<file path="config.mk">
export PLATFORM = asap7
export DESIGN_NAME = gate_sweep_timer
export DESIGN_NICKNAME = d
export VERILOG_FILES = /design/src/rtl/gate_sweep_pkg.sv /design/src/rtl/gate_sweep_timer.sv
export SDC_FILE = /design/constraint.sdc
export NUM_CORES = 1
export LEC_CHECK = 0
export BUFFER_PORTS_ARGS = -buffer_cell BUFx2_ASAP7_75t_R
export CAP_MARGIN = 20
export CORE_AREA = 1 1 5.1 5.3
export CORNER = BC
export CTS_CLUSTER_DIAMETER = 10
export DETAILED_ROUTE_END_ITERATION = 7
export DIE_AREA = 0 0 6.1 6.3
export PLACE_DENSITY_LB_ADDON = 0.15
export SETUP_SLACK_MARGIN = 30.0
export SYNTH_ARGS = -nofsm -noshare
export SYNTH_HDL_FRONTEND = slang
export SYNTH_SLANG_ARGS = --single-unit
</file>
<file path="constraint.sdc">
# times in ps, capacitances in fF
create_clock -name clk_i -period 150 [get_ports clk_i]
set_clock_uncertainty 15 [all_clocks]
set_input_delay 7.5 -clock clk_i [delete_from_list [all_inputs] [get_ports clk_i]]
set_output_delay 7.5 -clock clk_i [all_outputs]
set_load 0.5 [all_outputs]
</file>
<file path="src/rtl/gate_sweep_pkg.sv">
// rtl/gate_sweep_pkg.sv - shared types and constants for the gate sweep checker
package gate_sweep_pkg;

  typedef enum logic [1:0] {
    IDLE = 2'd0,
    RUN  = 2'd1,
    DONE = 2'd2
  } state_e;

  localparam int NUM_VEC = 8;
  localparam int VEC_W   = 3;
  localparam logic [NUM_VEC-1:0] NOR3_TABLE = 8'h01;

  // An unknown ZN never equals the expected bit, so X/Z reads as a mismatch.
  function automatic logic vec_mismatch(input logic [NUM_VEC-1:0] tbl,
                                        input logic [VEC_W-1:0]   idx,
                                        input logic               zn);
    return (zn !== tbl[idx]);
  endfunction

endpackage

</file>
<file path="src/rtl/gate_sweep_timer.sv">
// rtl/gate_sweep_timer.sv - settle counter; tc_o marks the edge that ends a hold window
module gate_sweep_timer
  import gate_sweep_pkg::*;
#(
  parameter int unsigned SETTLE_CYCLES = 10
) (
  input  logic clk_i,
  input  logic rst_ni,
  input  logic load_i,
  input  logic en_i,
  output logic tc_o
);

  localparam int CNT_W = (SETTLE_CYCLES > 1) ? $clog2(SETTLE_CYCLES) : 1;
  localparam logic [CNT_W-1:0] RELOAD = CNT_W'(SETTLE_CYCLES - 1);

  logic [CNT_W-1:0] cnt_q, cnt_d;

  always_comb begin
    cnt_d = cnt_q;
    if (load_i) begin
      cnt_d = RELOAD;
    end else if (en_i) begin
      cnt_d = (cnt_q == '0) ? RELOAD : cnt_q - 1'b1;
    end
  end

  always_ff @(posedge clk_i or negedge rst_ni) begin
    if (!rst_ni) begin
      cnt_q <= '0;
    end else begin
      cnt_q <= cnt_d;
    end
  end

  assign tc_o = en_i && !load_i && (cnt_q == '0);

endmodule

</file>
==> metrics.yaml, run 1 <==
timing:
  clock.fmax_mhz: 6790
  drv_slew: 0
  setup_viol: 0
  rsz0062_at_grt: "true"
  final_hold_viol_count: 0
  slew_headroom_pct: 90.9
  worst_pin_slew_ps: 29.3
  fin_ws_ps: 2.72
  period_needed_ps: 147
  timing.final.crit_share_pct: 98.2
  tns_ps: 0
placement:
  gp_congestion: 0.460
  io_buffers: 4
  dpl-instance-area_um2: 4.49
  dp_hpwl_um: 41.1
  post-place-ws_ps: 9.94
route:
  m2_length_um: 24
  wl_m3_um: 30
  routedWlPerCell_um: 0.857
  num_vias: 290
  antenna_left: 0
  drt_iter0_drc: 1
  drt_pass1_iterations: 2
  vias_per_cell: 3.77
  top_layer_used: "M5"
  wirelength_um: 66
  post-route-drc-count: 0
  dr_wl_m4_um: 6
clock_tree:
  cts_tree: "built"
  root_buffer: "BUFx2"
  clkTransAtPathRegs_ps: 7
  h-tree-depth: 1
  clockBufferDepth: 2
  clk_latency_ps: 25
  cts_sinks: 4
  cts_buffers: 3
final_layout:
  fin_util_pct: 37.6
  fillers: 103
  nets: 53
  largest_reg_flops: 4
  area_delta_synth_final_pct: 98.6
  biggestRegsByFlops: "cnt_q: 4 flops"
  insertedDiodeCount: 0
  final_layout_size_suffix_gt1_share_pct: 59.6
  regMostFlops: "cnt_q"
  final_area_um2: 6.17
worst_setup_path:
  cp-start-kind: "register"
  crit_end: "tc_o"
  path_max_fanout: 2
  r2r_slack_ps: 4
  reg2reg_from: "cnt_q[1]"
  critPathLaunch: "cnt_q[0]"
  r2r-end: "cnt_q[2]"
  end_kind: "output port"
  arrival_ps: 125
  critPathRequiredTime_ps: 128
  worstSetupPathType: "reg -> out"
  reg2regPathDepth: 4
yosys:
  avgSynthCellArea_um2: 0.155
  syn_area_um2: 3.11
  synth.ff_latch_count: 4
  netlist_instances: 20
  ys_seq_area_share_pct: 48.8
  yosysUniqueCellTypes: 14
  synth_warnings: 1
grt:
  grt_pass1_wl_um: 122
  grt_start_max_net_pins: 6
  track_usage_pct: 2.73
  gr-total-overflow: 0
  grt_pass1_vias: 302
worst_hold_path:
  hp-class: "in -> reg"
  min_from: "en_i"
floorplan:
  fp.dieArea_um2: 38.4
  core_area_um2: 16.4
  num_rows: 15
  start_util_pct: 18.9
  die_w_um: 6.10
  die_h_um: 6.30
  num_io_pins: 5
power:
  power_mw: 0.119
  ir_drop_v: 0.00375
  p_leak_nw: 3.31
  powerDensity_nw_per_um2: 19200
outcome:
  outcome: "complete, no violations"
job:
  drv_cap: 0
[worst min path at each step]
stage | to | slack (ps) | cells after the start
2_1_floorplan | cnt_q[0] | -24 | 0
3_3_place_gp | cnt_q[1] | -10 | 1
3_5_place_dp | cnt_q[1] | -9 | 1
4_1_cts | cnt_q[2] | 2 | 4
5_1_grt | cnt_q[1] | 4 | 4
6_report | cnt_q[1] | 3 | 4
[through the flow]
step,std cells,hold WS (ps)
after floorplan,23,-24.4
after global placement,58,-9.94
after detailed placement,58,-9.18
after CTS,76,2.09
after global routing,77,3.54
final,77,3.01
[layout by cell type (no fill, tap or decap), drive strengths merged]
cell / count
AND2: 1
AND3: 1
AND4: 2
AO22: 1
AOI21: 2
BUF: 24
DFFASRHQN: 4
INV: 2
NAND2: 1
NOR2: 2
OA21: 1
OAI21: 1
TIEHI: 4
XOR2: 1
[critical path: stages (launching register included)]
cell and delay [ps]:
DFFASRHQNx1 42, AND3x1 22, AND4x1 23, BUFx3 13
[layer usage]
metal	up-vias	global-route usage, %
M2	151	5.14
M3	15	4.56
M1	118	-
M4	6	2.18
M6	0	0
M7	-	0
M5	0	1.85
[power breakdown]
group	switching [mW]	total [mW]	internal, mW	leakage (nW)
logic	0.0149	0.0391	0.0241	2.71
clock network	0.0158	0.0421	0.0263	0.130
registers	0.00237	0.0375	0.0352	0.461
[area by class of cell]
class	instances	area [um2]	area share (%)
inverter	2	0.0875	1.42
tie	4	0.175	2.84
multi-input combinational	13	1.46	23.6
timing repair buffer	21	1.84	29.8
tap	30	0.875	14.2
sequential	4	1.52	24.6
clock buffer	3	0.219	3.55
[cells by family (layout without fill, tap and decap cells)]
group	count (synthesis)	after routing	share of synthesized area [%]
other	1	4	1.41
AOI/OAI and AO/OA	5	5	18.8
and+or+nand+nor	7	7	23.0
DFF	4	4	48.8
xor gates and xnor gates	1	1	5.16
buffers and inverters	2	26	2.82
[cells in the mapped netlist, drive strengths merged]
cell       count  area [um2]
INV            2      0.0875
OA21           1       0.102
OAI21          1       0.117
XOR2           1       0.160
NAND2          1      0.0875
NOR2           2       0.175
DFFASRHQN      4        1.52
AND2           1       0.146
TIEHI          1      0.0437
AO22           1       0.131
AND3           1      0.0875
AOI21          2       0.233
AND4           2       0.219
[timing repair]
| item | CTS | global route |
|---|---|---|
| pin swaps | 4 | 1 |
| hold buffers | 9 | 0 |
| setup buffers | 6 | 1 |
| endpoints found under the setup margin | 4 | 5 |
| endpoints found under the hold margin | 8 | 0 |
| gates resized for setup | 3 | 1 |
Power figures use the tool's default switching activity.
==> run 2, diff against run 1 <==
--- a/config.mk
+++ b/config.mk
@@ -5,6 +5,7 @@
 export SDC_FILE = /design/constraint.sdc
 export NUM_CORES = 1
 export LEC_CHECK = 0
+export ABC_AREA = 1
 export BUFFER_PORTS_ARGS = -buffer_cell BUFx2_ASAP7_75t_R
 export CAP_MARGIN = 20
 export CORE_AREA = 1 1 5.1 5.3
==> run 2 against run 1 <==
Flip-flop and latch count stayed put. Clock power is 3% lower. Area after synthesis is 23% higher. Core utilization is 1.7 points higher. Register-to-register slack better by 4 ps. Power is 110% higher. Global-route usage is 0.076 points lower.
==> metrics.yaml, run 2 <==
worst_setup_path:
  critPathRequiredTime_ps: 146  # was 128 ps
  end_kind: "register"  # was output port
  crit_chain: "NAND2x2 -> BUFx6f -> NOR2x2 -> INVx3 -> OAI21x1 -> NAND2x2"  # was AND3x1 -> AND4x1 -> BUFx3
  worstSetupPathType: "reg -> reg"  # was reg -> out
  crit_top_cell: "NAND2x2"
  max_stage_delay_ps: 47  # was 42 ps
  reg2reg_from: "cnt_q[0]"  # was cnt_q[1]
  critPathLaunch: "cnt_q[0]"  # unchanged
  crit_end: "cnt_q[3]"  # was tc_o
  path_max_fanout: 3  # was 2
  slowest_stage: "DFFASRHQNx1"  # unchanged
  cp-start-kind: "register"  # unchanged
  r2r_slack_ps: 8  # was 4 ps
  reg2regPathDepth: 6  # was 4
  arrival_ps: 138  # was 125 ps
  r2r-end: "cnt_q[3]"  # was cnt_q[2]
floorplan:
  fp.dieArea_um2: 38.4  # unchanged
  die_h_um: 6.30  # unchanged
  num_rows: 15  # unchanged
  num_io_pins: 5  # unchanged
  core_area_um2: 16.4  # unchanged
  die_w_um: 6.10  # unchanged
  start_util_pct: 23.2  # was 18.9%
clock_tree:
  clkTransAtPathRegs_ps: 7  # about the same
  clockBufferDepth: 2  # unchanged
  root_buffer: "BUFx2"  # unchanged
  cts_sinks: 4  # unchanged
  clk_latency_ps: 25  # about the same
  h-tree-depth: 1  # unchanged
  cts_buffers: 3  # unchanged
  cts_tree: "built"  # unchanged
final_layout:
  insertedDiodeCount: 0  # unchanged
  fin_util_pct: 39.3  # was 37.6%
  final_cell_mix: "BUFx2, INVx1, BUFx3"  # was BUFx2, BUFx3, DFFASRHQNx1, TIEHIx1, BUFx6f
  final_layout_size_suffix_gt1_share_pct: 47.2  # was 59.6%
  largest_reg_flops: 4  # unchanged
  biggestRegsByFlops: "cnt_q: 4 flops"  # unchanged
  area_delta_synth_final_pct: 69.4  # was 98.6%
  nets: 59  # was 53
  final_common_cell: "BUFx2"  # unchanged
  final_area_um2: 6.44  # was 6.17 um2
  regMostFlops: "cnt_q"  # unchanged
route:
  top_layer_used: "M5"  # unchanged
  wl_m3_um: 30  # unchanged
  dr_wl_m4_um: 4  # was 6 um
  wirelength_um: 62  # was 66 um
  m2_length_um: 24  # unchanged
  num_vias: 298  # was 290
  vias_per_cell: 3.59  # was 3.77
  drt_pass1_iterations: 1  # was 2
  routedWlPerCell_um: 0.747  # was 0.857 um
  drt_iter0_drc: 0  # was 1
  post-route-drc-count: 0  # unchanged
  antenna_left: 0  # unchanged
placement:
  post-place-ws_ps: 8.31  # was 9.94 ps
  io_buffers: 4  # unchanged
  gp_congestion: 0.457  # was 0.460
  dp_hpwl_um: 48.8  # was 41.1 um
  dpl-instance-area_um2: 5.10  # was 4.49 um2
power:
  powerDensity_nw_per_um2: 38900  # was 19200 nW/um2
  p_leak_nw: 3.30  # was 3.31 nW
  ir_drop_v: 0.00598  # was 0.00375 V
yosys:
  synthFlopType: "DFFASRHQNx1"  # unchanged
  yosysUniqueCellTypes: 13  # was 14
  synth.ff_latch_count: 4  # unchanged
  syn_area_um2: 3.81  # was 3.11 um2
  yosys.area.top_type: "DFFASRHQNx1"  # unchanged
  ys_async_sr_fraction_pct: 100  # unchanged
  synth.area.top_cells: "DFFASRHQNx1, INVx1, NAND2x1, NAND2x2, NOR2x2"  # was DFFASRHQNx1, AOI21x1, NOR2x1, XOR2x2, AND2x4
  yosysMostFrequentCell: "INVx1"  # was DFFASRHQNx1
  netlist.area_leader.share_pct: 39.8  # was 48.8%
  synth_warnings: 1  # unchanged
  netlist_instances: 30  # was 20
  ys_top_cells_by_count: "INVx1, DFFASRHQNx1, NAND2x1"  # was DFFASRHQNx1, AOI21x1, INVx1, NOR2x1
  avgSynthCellArea_um2: 0.127  # was 0.155 um2
  ys_seq_area_share_pct: 39.8  # was 48.8%
timing:
  slew_headroom_pct: 91.0  # was 90.9%
  clock.fmax_mhz: 7030  # was 6790 MHz
  worst_pin_slew_ps: 28.9  # was 29.3 ps
  setup_viol: 0  # unchanged
  rsz0062_at_grt: "true"  # unchanged
  drv_slew: 0  # unchanged
  fin_ws_ps: 7.72  # was 2.72 ps
  period_needed_ps: 142  # was 147 ps
  tns_ps: 0  # unchanged
  final_hold_viol_count: 0  # unchanged
  timing.final.crit_share_pct: 94.9  # was 98.2%
worst_hold_path:
  hp-class: "in -> reg"  # unchanged
grt:
  grt_pass1_wl_um: 119  # was 122 um
  gr-total-overflow: 0  # unchanged
  track_usage_pct: 2.66  # was 2.73%
  grt_pass1_vias: 296  # was 302
  grt_start_max_net_pins: 5  # was 6
job:
  drv_cap: 0  # unchanged
outcome:
  outcome: "complete, no violations"  # unchanged
run 2: changes by cell type after synthesis, sizes merged:
cell and change:
INV +7, NAND2 +5, AND4 -2, AND2 -1, AO21 +1, AO22 -1, NAND3 +1, NOR2 +1
OA21 -1, OAI21 +1, XOR2 -1
run 2: what timing repair did:
| item | CTS | global route |
|---|---|---|
| hold buffers | 6 | 0 |
| pin swaps | 4 | 3 |
| setup buffers | 5 | 2 |
| cloned | 0 | 0 |
| gates resized for setup | 1 | 0 |
| setup endpoints to repair | 4 | 5 |
| hold endpoints to repair | 7 | 0 |
run 2: worst min-delay path by stage:
stage,startpoint,to,cells after the start
final,load_i,cnt_q[0],5
after global routing,en_i,cnt_q[0],4
after CTS,load_i,cnt_q[0],5
after detailed placement,rst_ni,cnt_q[1],1
after global placement,rst_ni,cnt_q[1],1
after floorplan,rst_ni,cnt_q[0],0
run 2: worst max-delay path, delay by kind of cell (launching register included):
| family | cells | cell delay (ps) |
|---|---|---|
| buffers and inverters | 2 | 22 |
| flip-flops | 1 | 47 |
| AND/OR/NAND/NOR | 3 | 32 |
| AO/OA/AOI/OAI | 1 | 10 |
run 2: cells by family after synthesis:
| family | Yosys count | share of synthesized area (%) |
|---|---|---|
| DFF | 4 | 39.8 |
| other | 1 | 1.15 |
| buffers and inverters | 9 | 11.1 |
| and+or+nand+nor | 11 | 33.3 |
| AOI/OAI and AO/OA | 5 | 14.6 |
run 2: per-layer routing:
layer,vias to the layer above,track usage [%]
M7,-,0
M6,0,0
M5,0,2.29
M4,6,1.61
M3,11,4.88
M2,152,4.43
M1,129,-
run 2: stage by stage:
| stage | instances | hold WS, ps | power [mW] |
|---|---|---|---|
| 3_3_place_gp | 67 | -10.2 | 0.161 |
| 5_1_grt | 83 | 1.77 | 0.263 |
| 6_report | 83 | 1.85 | 0.250 |
| 4_1_cts | 81 | 1.21 | 0.245 |
| 2_1_floorplan | 33 | -24.4 | 0.152 |
| 3_5_place_dp | 67 | -10.0 | 0.162 |
run 2: area by class of cell:
class                           instances  area, um2
Sequential cell                         4       1.52
Multi-Input combinational cell         16       1.82
Tie cell                                4      0.175
Inverter                                9      0.423
Clock buffer                            3      0.219
Tap cell                               30      0.875
Fill cell                              97       9.96
Timing Repair Buffer                   17       1.41
run 2: report_power, final:
part	switching (mW)	leakage, nW	total [mW]	internal (mW)
combinational	0.0688	2.71	0.138	0.0693
sequential	0.0140	0.463	0.0715	0.0575
clock	0.0147	0.130	0.0410	0.0262
total	0.0975	3.30	0.250	0.153
